--- src/rtl/uart_pkg.sv ---
// Shared encodings for the serial frame checker: parity modes, FSM states
// and the expected-parity helper.
package uart_pkg;

    typedef enum logic [2:0] {
        PAR_NONE  = 3'd0,
        PAR_EVEN  = 3'd1,
        PAR_ODD   = 3'd2,
        PAR_MARK  = 3'd3,
        PAR_SPACE = 3'd4
    } parity_mode_e;

    typedef enum logic [1:0] {
        ST_IDLE   = 2'd0,
        ST_DATA   = 2'd1,
        ST_PARITY = 2'd2,
        ST_STOP   = 2'd3
    } state_e;

    // Codes 5..7 carry no parity bit, same as PAR_NONE.
    function automatic logic has_parity(input logic [2:0] mode);
        return (mode >= 3'd1) && (mode <= 3'd4);
    endfunction

    function automatic logic expected_parity(input logic [2:0] mode, input logic acc);
        logic exp_bit;
        case (mode)
            PAR_EVEN:  exp_bit = acc;
            PAR_ODD:   exp_bit = ~acc;
            PAR_MARK:  exp_bit = 1'b1;
            PAR_SPACE: exp_bit = 1'b0;
            default:   exp_bit = 1'b0;
        endcase
        return exp_bit;
    endfunction

endpackage

--- src/rtl/frame_check_sat_counter.sv ---
// Saturating up-counter with synchronous clear; clear beats increment.
module sat_counter #(
    parameter int WIDTH = 8
) (
    input  logic             clk,
    input  logic             rst,
    input  logic             inc,
    input  logic             clr,
    output logic [WIDTH-1:0] count
);

    logic [WIDTH-1:0] count_q;
    logic [WIDTH-1:0] count_d;

    // Next count: clear, saturating increment or hold.
    always_comb begin
        count_d = count_q;
        if (clr) begin
            count_d = {WIDTH{1'b0}};
        end else if (inc && (count_q != {WIDTH{1'b1}})) begin
            count_d = count_q + WIDTH'(1);
        end else begin
            count_d = count_q;
        end
    end

    // Count register.
    always_ff @(posedge clk or posedge rst) begin
        if (rst) begin
            count_q <= {WIDTH{1'b0}};
        end else begin
            count_q <= count_d;
        end
    end

    assign count = count_q;

endmodule

--- src/rtl/frame_check.sv ---
// Receive-side frame checker: collects strobed bits of one serial frame,
// checks parity and stop bits, and counts errors.
module frame_check
    import uart_pkg::*;
#(
    parameter int DATA_WIDTH = 8,
    parameter int CNT_WIDTH  = 8,
    localparam int LW        = $clog2(DATA_WIDTH + 1)
) (
    input  logic                  i_clk,
    input  logic                  i_rst,
    input  logic                  i_frame_start,
    input  logic                  i_bit_valid,
    input  logic                  i_sampled_bit,
    input  logic [LW-1:0]         i_data_len,
    input  logic [2:0]            i_parity_mode,
    input  logic                  i_two_stop,
    input  logic                  i_cnt_clr,
    output logic [DATA_WIDTH-1:0] o_data,
    output logic                  o_frame_done,
    output logic                  o_parity_err,
    output logic                  o_stop_err,
    output logic                  o_busy,
    output logic [CNT_WIDTH-1:0]  o_parity_err_cnt,
    output logic [CNT_WIDTH-1:0]  o_stop_err_cnt
);

    function automatic logic [LW-1:0] clamp_len(input logic [LW-1:0] len);
        logic [LW-1:0] res;
        if (len < LW'(5)) begin
            res = LW'(5);
        end else if (len > LW'(DATA_WIDTH)) begin
            res = LW'(DATA_WIDTH);
        end else begin
            res = len;
        end
        return res;
    endfunction

    state_e                state_q;
    logic [LW-1:0]         len_q;
    logic [2:0]            mode_q;
    logic                  two_stop_q;
    logic [LW-1:0]         bit_idx_q;
    logic [DATA_WIDTH-1:0] shift_q;
    logic                  par_acc_q;
    logic                  par_err_q;
    logic                  stop_err_q;
    logic                  stop_cnt_q;
    logic [DATA_WIDTH-1:0] data_q;
    logic                  done_q;
    logic                  perr_q;
    logic                  serr_q;

    logic stop_err_d;
    logic last_stop_d;

    assign stop_err_d  = stop_err_q | ~i_sampled_bit;
    assign last_stop_d = ~two_stop_q | stop_cnt_q;

    // Frame FSM plus registered frame results; a start pulse always restarts.
    always_ff @(posedge i_clk or posedge i_rst) begin
        if (i_rst) begin
            state_q    <= ST_IDLE;
            len_q      <= LW'(DATA_WIDTH);
            mode_q     <= PAR_NONE;
            two_stop_q <= 1'b0;
            bit_idx_q  <= {LW{1'b0}};
            shift_q    <= {DATA_WIDTH{1'b0}};
            par_acc_q  <= 1'b0;
            par_err_q  <= 1'b0;
            stop_err_q <= 1'b0;
            stop_cnt_q <= 1'b0;
            data_q     <= {DATA_WIDTH{1'b0}};
            done_q     <= 1'b0;
            perr_q     <= 1'b0;
            serr_q     <= 1'b0;
        end else begin
            done_q <= 1'b0;
            if (i_frame_start) begin
                state_q    <= ST_DATA;
                len_q      <= clamp_len(i_data_len);
                mode_q     <= i_parity_mode;
                two_stop_q <= i_two_stop;
                bit_idx_q  <= {LW{1'b0}};
                shift_q    <= {DATA_WIDTH{1'b0}};
                par_acc_q  <= 1'b0;
                par_err_q  <= 1'b0;
                stop_err_q <= 1'b0;
                stop_cnt_q <= 1'b0;
            end else if (i_bit_valid) begin
                case (state_q)
                    ST_DATA: begin
                        shift_q   <= shift_q | (DATA_WIDTH'(i_sampled_bit) << bit_idx_q);
                        par_acc_q <= par_acc_q ^ i_sampled_bit;
                        if (bit_idx_q == (len_q - LW'(1))) begin
                            state_q <= has_parity(mode_q) ? ST_PARITY : ST_STOP;
                        end else begin
                            bit_idx_q <= bit_idx_q + LW'(1);
                        end
                    end
                    ST_PARITY: begin
                        par_err_q <= (i_sampled_bit != expected_parity(mode_q, par_acc_q));
                        state_q   <= ST_STOP;
                    end
                    ST_STOP: begin
                        stop_err_q <= stop_err_d;
                        stop_cnt_q <= 1'b1;
                        if (last_stop_d) begin
                            state_q <= ST_IDLE;
                            data_q  <= shift_q;
                            perr_q  <= par_err_q;
                            serr_q  <= stop_err_d;
                            done_q  <= 1'b1;
                        end else begin
                            state_q <= ST_STOP;
                        end
                    end
                    default: begin
                        state_q <= state_q;
                    end
                endcase
            end else begin
                state_q <= state_q;
            end
        end
    end

    assign o_data       = data_q;
    assign o_frame_done = done_q;
    assign o_parity_err = perr_q;
    assign o_stop_err   = serr_q;
    assign o_busy       = (state_q != ST_IDLE);

    sat_counter #(.WIDTH(CNT_WIDTH)) u_parity_cnt (
        .clk   (i_clk),
        .rst   (i_rst),
        .inc   (done_q & perr_q),
        .clr   (i_cnt_clr),
        .count (o_parity_err_cnt)
    );

    sat_counter #(.WIDTH(CNT_WIDTH)) u_stop_cnt (
        .clk   (i_clk),
        .rst   (i_rst),
        .inc   (done_q & serr_q),
        .clr   (i_cnt_clr),
        .count (o_stop_err_cnt)
    );

endmodule

--- config.mk ---
export PLATFORM = ihp-sg13g2
export DESIGN_NAME = frame_check
export DESIGN_NICKNAME = d
export VERILOG_FILES = /design/src/rtl/uart_pkg.sv /design/src/rtl/frame_check_sat_counter.sv /design/src/rtl/frame_check.sv
export SDC_FILE = /design/constraint.sdc
export NUM_CORES = 1
export LEC_CHECK = 0
export BUFFER_PORTS_ARGS = -buffer_cell sg13g2_buf_2
export CAP_MARGIN = 10
export CORE_UTILIZATION = 49
export CTS_BUF_LIST = sg13g2_buf_4 sg13g2_buf_8
export CTS_CLUSTER_SIZE = 5
export DETAILED_ROUTE_END_ITERATION = 8
export PLACE_DENSITY_LB_ADDON = 0.2
export REMOVE_ABC_BUFFERS = 1
export SLEW_MARGIN = 40
export SYNTH_ARGS = -nofsm -noshare
export SYNTH_HDL_FRONTEND = slang
export SYNTH_SLANG_ARGS = --single-unit
--- constraint.sdc ---
create_clock -name i_clk -period 3.1 [get_ports i_clk]
set_input_delay 0.31 -clock i_clk [delete_from_list [all_inputs] [get_ports i_clk]]
set_output_delay 0.31 -clock i_clk [all_outputs]
set_load 0.01 [all_outputs]
==> impl_metrics.ini, run 1 <==
[status]
status = complete, no violations

[die]
initial_core_util_pct = 50.0
n_tap_cell = 0
ios = 42
coreArea_um2 = 9030
die_x_um = 131
row_count = 25
dieArea_um2 = 17200
fp.dieH_um = 131

[logic_synthesis]
yosysTopAreaCell = dfrbpq_1
synth_area_leaders = dfrbpq_1 (57%), nor2_1 (7.1%), mux2_1 (5.6%)
ys_ff_latch = 53
seq_area_frac_synth_pct = 57.5
synth_cell_type_count = 29
synth.top_cell.area_share_pct = 57.5
yosysWarnings = 1
synthCells = 246
synth_area_per_cell_um2 = 18.4
synth.cell_area_um2 = 4520

[power_and_ir_drop]
total_power_w = 0.00130
ir_worst_vdd_mv = 2.05
power_density_nw_per_um2 = 256
leakage_nw = 267

[cts]
cts_setup_buffers = 0
clock_latency_ns = 0.24
clock_path_buffers = 2
clk_pin_slew_ns = 0.05
cts_hold_buf = 0
cts_htree_levels = 3
cts_resized = 0
cts_buffers = 9
cts.sinks = 53
cts_tree = done
root_buffer = buf_4

[min_path]
min_from = i_cnt_clr
worst_hold_path_type = primary input to flop

[worst_setup_path]
timing.rr.start = state_q[0]$_DFFE_PP0P_
cp.arrival_ns = 1.37
cp-startpoint = state_q[0]$_DFFE_PP0P_
endpoint_kind = flop
cp-start-kind = flop
cp.required_ns = 3.22
crit_type = flop to flop
rrSetupSlack_ns = 1.85
critPathMaxFanout = 8

[place]
place_congestion = 0.494
dp_hpwl_um = 5460
io_buffers = 41
place_inst = 296

[sta]
finalHoldViolCount = 0
setup_tns_ns = 0
finalCriticalPeriod_ns = 1.25
tightest_slew_ns = 0.295
relSlewSlack_pct = 88.2
period_share_pct = 40.2
finClkSkew_ns = 0.00554
fmax_ghz = 0.802
setup_violations = 0
whs_ns = 0.206
final_max_slew_viol_count = 0
drv_fanout = 0
rsz0062_at_grt = no

[global_route]
antenna_found_initial = 0
grt_pass1_vias = 1917
grt_max_degree = 9
grt_pass1_wl_um = 11700
grt_usage_pct = 6.03
overflow = 0

[route]
post-route-drc-count = 0
wl_um = 7140
dr.pass1.iters = 4
ant_nets = 0
drt_iter0_markers = 76
vias_per_cell = 5.92
vias = 1822
wl_per_cell_um = 23.2

[cells_and_area]
nNetsFinal = 321
diodes = 0
drive_above_1_share_pct = 17.5
utilization_pct = 56.4
fin_cells = 308
area_growth_pct = 12.7

[run]
cap_violations = 0
power breakdown:
part           internal, W  total [W]  switching, W
registers         0.000946   0.000960     0.0000146
logic            0.0000370  0.0000850     0.0000479
clock network     0.000110   0.000256      0.000146
total              0.00109    0.00130      0.000209
synth_stat cells:
library cell / count
xor2_1: 8
or3_1: 1
buf_1: 5
dfrbpq_1: 53
inv_1: 13
nor4_1: 3
nor2b_1: 4
nand4_1: 3
nand3b_1: 1
a22oi_1: 3
and3_1: 2
a21o_1: 4
buf_4: 1
a21oi_2: 1
and2_1: 4
xnor2_1: 9
nand2_1: 11
nor3_2: 2
nor4_2: 1
or2_1: 1
mux2_1: 14
nor2_1: 44
buf_2: 1
nand2b_1: 5
a21oi_1: 19
nor3_1: 20
and4_1: 4
o21ai_1: 3
nand3_1: 6
logic make-up (layout without fill, tap and decap cells):
logic type	count (synthesis)	in the layout	share of synthesized area, %
AO/OA/AOI/OAI	30	30	6.59
XOR/XNOR	17	17	5.46
buffers and inverters	20	82	2.89
flip-flops	53	53	57.5
multiplexers	14	14	5.62
AND/OR/NAND/NOR	112	112	21.9
critical path, cell delays in order, from the launching register on:
cell and delay [ns]:
dfrbpq_1 0.23, and2_1 0.14, nand2_1 0.12, nor3_2 0.18, buf_1 0.24, mux2_1 0.21
per-layer routing:
metal | up-vias | wire (µm) | GRT usage, %
Metal5 | - | 0 | 0
Metal4 | 0 | 23 | 0
Metal3 | 2 | 3250 | 9.26
Metal2 | 824 | 3860 | 15.7
Metal1 | 996 | - | -
state kept, by name, indices dropped and copies added (netlist names):
name,flops
bit_idx_q,4
len_q,4
mode_q,3
o_data,8
o_frame_done,1
o_parity_err,1
o_stop_err,1
par_acc_q,1
par_err_q,1
shift_q,8
state_q,2
stop_cnt_q,1
stop_err_q,1
two_stop_q,1
u_parity_cnt.count,8
u_stop_cnt.count,8
through the flow:
stage,instance area (µm²),setup slack [ns]
final,5090,1.85
after global routing,5090,1.70
after CTS,5090,1.83
after detailed placement,4940,1.69
after global placement,4940,1.75
after floorplan,4460,1.65
cell type report:
cell class	count	area [µm²]
flip-flops and latches	53	2600
inverters	13	70.8
fillers	499	3940
clock inverters	3	16.3
repair buffers	57	488
clock buffers	9	131
multi-input cells	173	1790
final timing paths:
path | depth (start not counted) | to
setup / recovery | 5 | o_data[1]$_DFFE_PP0P_
hold / removal | 2 | u_stop_cnt.count[5]$_DFFE_PP0P_
setup reg to reg | 5 | o_data[1]$_DFFE_PP0P_
hold reg to reg | 2 | shift_q[1]$_DFFE_PP0P_
max in group asynchronous | 5 | shift_q[6]$_DFFE_PP0P_
min in group asynchronous | 3 | bit_idx_q[3]$_DFFE_PP0P_
placed cells by master, fill, tap and decap left out, types with 5 or more instances in the layout:
cell,n
a21oi_1,19
buf_1,16
buf_2,41
buf_4,9
dfrbpq_1,53
inv_1,16
mux2_1,14
nand2_1,11
nand2b_1,5
nand3_1,6
nor2_1,44
nor3_1,20
xnor2_1,9
xor2_1,8
No activity file was read; power rests on OpenSTA's default activity.
==> run 2, diff against run 1 <==
==> constraint.sdc (replaced) <==
create_clock -name i_clk -period 1.1 [get_ports i_clk]
set_input_delay 0.11 -clock i_clk [delete_from_list [all_inputs] [get_ports i_clk]]
set_output_delay 0.11 -clock i_clk [all_outputs]
set_load 0.01 [all_outputs]
==> impl_metrics.ini, run 2 (synthesis gave the netlist of run 1 again) <==
[status]
status = complete, no violations

[cts]
cts.sinks = 53
cts_tree = done
root_buffer = buf_4
cts_hold_buf = 0
cts_htree_levels = 3
clock_path_buffers = 2
clock_latency_ns = 0.23
clk_pin_slew_ns = 0.05
cts_buffers = 9

[worst_setup_path]
reg2reg_depth = 6
critPathMaxStageDelay_ns = 0.19
critical_path_buf_inv_count = 1
endpoint_kind = flop
timing.rr.start = len_q[3]$_DFFE_PP1P_
cp.arrival_ns = 1.16
cp-startpoint = len_q[3]$_DFFE_PP1P_
cp-start-kind = flop
crit_type = flop to flop
slowest_stage = dfrbpq_1
cp.depth = 6
critPathMaxFanout = 4
rrSetupSlack_ns = 0.06
crit_chain = xnor2_1, buf_1, nor3_1, nor3_2, nor4_2, a21o_1
crit_family = simple AND/OR/NAND/NOR gates
cp.required_ns = 1.22

[die]
row_count = 25
fp.dieH_um = 131
ios = 42
dieArea_um2 = 17200
coreArea_um2 = 9030
initial_core_util_pct = 50.0
die_x_um = 131
n_tap_cell = 0

[route]
vias = 1863
dr_wl_metal3_um = 3260
wl_metal2_um = 3790
vias_per_cell = 5.80
wl_um = 7110
drt_iter0_markers = 76
ant_nets = 0
post-route-drc-count = 0
dr.pass1.iters = 4
wl_per_cell_um = 22.2
wl_metal4_um = 63

[power_and_ir_drop]
ir_worst_vdd_mv = 5.26
pwr-share-comb_pct = 6.9
power_density_nw_per_um2 = 701
swShare_pct = 15.7
power_frac_seq_pct = 73.8
total_power_w = 0.00367
p_int_w = 0.00309
p_sw_w = 0.000577
clockPowerShare_pct = 19.3
leakage_nw = 258

[cells_and_area]
diodes = 0
layout_common_cells = dfrbpq_1 (52), buf_2 (45), nor2_1 (44)
final.fill_count = 493
final_common_cell = dfrbpq_1
drive_above_1_share_pct = 19.3
fin_cells = 321
utilization_pct = 58.0
nNetsFinal = 334
area_growth_pct = 15.9
fin_area_um2 = 5230

[place]
io_buffers = 41
place_congestion = 0.485
placed_cell_area_um2 = 5060
place_inst = 307
dp_hpwl_um = 5440

[sta]
setup_tns_ns = 0
drv_fanout = 0
final_max_slew_viol_count = 0
fmax_ghz = 0.963
relSlewSlack_pct = 89.2
finalHoldViolCount = 0
setup_violations = 0
finClkSkew_ns = 0.00448
period_share_pct = 94.4
tightest_slew_ns = 0.271
finalCriticalPeriod_ns = 1.04
rsz0062_at_grt = yes

[min_path]
min_from = i_cnt_clr
min_path_cells = 2
worst_hold_path_type = primary input to flop

[global_route]
antenna_found_initial = 0
overflow = 0
grt_max_degree = 9
grt_usage_pct = 5.91
grt_pass1_wl_um = 11400
grt_pass1_vias = 1885

[run]
cap_violations = 0
[run 2: changes by cell type in the layout (fill, tap and decap cells not counted)]
cell	previous run	this run
buf_1	16	23
buf_2	41	45
buf_8	0	2
dfrbpq_1	53	52
dfrbpq_2	0	1
nor3_1	20	19
nor3_2	2	3
[run 2: final timing paths]
check,endpoint
max in group asynchronous,shift_q[6]$_DFFE_PP0P_
max,state_q[1]$_DFFE_PP0P_
min reg2reg,shift_q[6]$_DFFE_PP0P_
max reg2reg,state_q[1]$_DFFE_PP0P_
min,u_stop_cnt.count[7]$_DFFE_PP0P_
min in group asynchronous,o_data[4]$_DFFE_PP0P_
[run 2: layer usage]
metal	track usage [%]	part of all wire, %	vias up
Metal5	0	0	-
Metal4	0	0.89	0
Metal3	9.28	46	17
Metal1	-	-	1026
Metal2	15.1	53	820
[run 2: power by group through the flow]
stage	sequential (W)	combinational [W]	clock (W)
global placement	0.00274	0.000246	0
detailed placement	0.00274	0.000249	0
floorplan	0.00274	0.000145	0
CTS	0.00271	0.000250	0.000734
finish	0.00271	0.000252	0.000709
global route	0.00271	0.000279	0.000803
[run 2: area by class of cell]
class / instances / area [µm²] / area share [%]
repair buffers: 70 / 622 / 11.9
multi-input cells: 173 / 1800 / 34.3
flip-flops and latches: 53 / 2600 / 49.6
clock inverters: 3 / 16.3 / 0.312
clock buffers: 9 / 131 / 2.50
inverters: 13 / 70.8 / 1.35
[run 2: repair_timing]
| action | in CTS | in global routing |
|---|---|---|
| gates resized for setup | 0 | 2 |
| setup buffers | 0 | 2 |
| endpoints found under the setup margin | 0 | 8 |
[run 2: worst register-to-register path, delay by kind of cell, from the launching register on]
family | cells | stage delay, ns
xor+xnor | 1 | 0.14
buf+inv | 1 | 0.11
simple gates | 3 | 0.35
flops | 1 | 0.19
compound gates | 1 | 0.14
[run 2: through the flow]
step	hold WS (ns)	setup WS, ns
after global placement	0.265	0.0689
after global routing	0.00798	-0.00119
after floorplan	0.163	-0.146
after detailed placement	0.265	0.0503
final	0.0267	0.0621
after CTS	0.0130	0.0433
==> run 3, diff against run 2 <==
--- a/config.mk
+++ b/config.mk
@@ -12,6 +12,7 @@
 export CTS_CLUSTER_SIZE = 5
 export DETAILED_ROUTE_END_ITERATION = 8
 export PLACE_DENSITY_LB_ADDON = 0.2
+export RECOVER_POWER = 25
 export REMOVE_ABC_BUFFERS = 1
 export SLEW_MARGIN = 40
 export SYNTH_ARGS = -nofsm -noshare
==> impl_metrics.ini, run 3 (synthesis gave the netlist of run 1 again) <==
[global_route]
overflow = 0
grt_pass1_vias = 1885
grt_pass1_wl_um = 11400
grt_usage_pct = 5.91
grt_max_degree = 9
antenna_found_initial = 0

[route]
dr_wl_metal3_um = 3320
vias_per_cell = 5.79
dr.pass1.iters = 4
wl_um = 7140
vias = 1860
wl_metal4_um = 43
post-route-drc-count = 0
ant_nets = 0
drt_iter0_markers = 81
wl_per_cell_um = 22.3
wl_metal2_um = 3780

[die]
fp.dieH_um = 131
dieArea_um2 = 17200
coreArea_um2 = 9030
row_count = 25
die_x_um = 131
ios = 42
n_tap_cell = 0
initial_core_util_pct = 50.0

[cts]
cts.sinks = 53
cts_tree = done
clk_pin_slew_ns = 0.05
cts_buffers = 9
root_buffer = buf_4
clock_latency_ns = 0.23
cts_hold_buf = 0
clock_path_buffers = 2
cts_htree_levels = 3

[cells_and_area]
fin_cells = 321
drive_above_1_share_pct = 18.4
diodes = 0
fin_area_um2 = 5210
final_common_cell = dfrbpq_1
layout_common_cells = dfrbpq_1 (52), nor2_1 (44), buf_2 (43)
area_growth_pct = 15.5
nNetsFinal = 334

[place]
place_inst = 307
io_buffers = 41
dp_hpwl_um = 5440
place_congestion = 0.485
placed_cell_area_um2 = 5060

[run]
cap_violations = 0

[sta]
setup_violations = 0
relSlewSlack_pct = 89.2
whs_ns = 0.0270
rsz0062_at_grt = yes
tightest_slew_ns = 0.271
drv_fanout = 0
finClkSkew_ns = 0.00613
period_share_pct = 94.2
fmax_ghz = 0.965
finalHoldViolCount = 0
finalCriticalPeriod_ns = 1.04
final_max_slew_viol_count = 0

[worst_setup_path]
critPathMaxStageDelay_ns = 0.19
cp.arrival_ns = 1.16
critPathMaxFanout = 4
endpoint_kind = flop
cp.required_ns = 1.22
rr_endpoint = state_q[1]$_DFFE_PP0P_
timing.rr.start = len_q[3]$_DFFE_PP1P_
crit_type = flop to flop
cp-start-kind = flop
slowest_stage = dfrbpq_1
reg2reg_depth = 6
crit_chain = xnor2_1, buf_1, nor3_1, nor3_2, nor4_2, a21o_1
rrSetupSlack_ns = 0.06
critical_path_buf_inv_count = 1
crit_family = simple AND/OR/NAND/NOR gates

[status]
status = complete, no violations

[min_path]
min_from = i_cnt_clr
worst_hold_path_type = primary input to flop
min_path_cells = 2
min_to = u_stop_cnt.count[7]$_DFFE_PP0P_

[power_and_ir_drop]
leakage_nw = 258
ir_worst_vdd_mv = 5.10
power_density_nw_per_um2 = 703
[run 3: worst max-delay path by stage]
stage,startpoint,end,slack (ns),cells past startpoint
CTS,len_q[3]$_DFFE_PP1P_,state_q[1]$_DFFE_PP0P_,0.04,5
detailed placement,len_q[3]$_DFFE_PP1P_,state_q[1]$_DFFE_PP0P_,0.05,5
global placement,bit_idx_q[3]$_DFFE_PP0P_,state_q[1]$_DFFE_PP0P_,0.07,5
floorplan,i_rst,bit_idx_q[0]$_DFFE_PP0P_,-0.15,1
global route,len_q[3]$_DFFE_PP1P_,state_q[1]$_DFFE_PP0P_,-0.001,5
finish,len_q[3]$_DFFE_PP1P_,state_q[1]$_DFFE_PP0P_,0.06,6
[run 3: layer usage]
layer,up-vias,global-route usage (%),share of wire (%)
Metal1,1026,-,-
Metal2,823,15.1,53
Metal3,11,9.28,46
Metal4,0,0,0.60
Metal5,-,0,0
[run 3: power breakdown]
part / switching [W] / internal [W]
clock network: 0.000400 / 0.000310
registers: 0.0000399 / 0.00267
logic: 0.000137 / 0.000111
[run 3: final cells by class]
class,count,area [µm²]
Clock buffer,9,131
Clock inverter,3,16.3
Fill cell,497,3810
Inverter,13,70.8
Multi-Input combinational cell,173,1800
Sequential cell,53,2600
Timing Repair Buffer,70,602
[run 3: worst reg2reg max path, stage delays in order (launching register included)]
cell and delay, ns:
dfrbpq_1 0.19, xnor2_1 0.14, buf_1 0.11, nor3_1 0.14
nor3_2 0.07, nor4_2 0.14, a21o_1 0.14
[run 3: timing repair]
item	4_1_cts	5_1_grt
resized for setup	0	2
setup buffers	0	2
endpoints found under the setup margin	0	8
[run 3: per-stage QoR]
stage	utilization, %	setup TNS, ns	worst slack [ns]	total power [W]
after floorplan	-	-7.73	-0.146	0.00289
after global placement	56.1	0	0.0689	0.00299
after detailed placement	56.1	0	0.0503	0.00299
after CTS	57.7	0	0.0433	0.00369
after global routing	57.8	-0.00119	-0.00119	0.00379
final	57.8	0	0.0641	0.00366
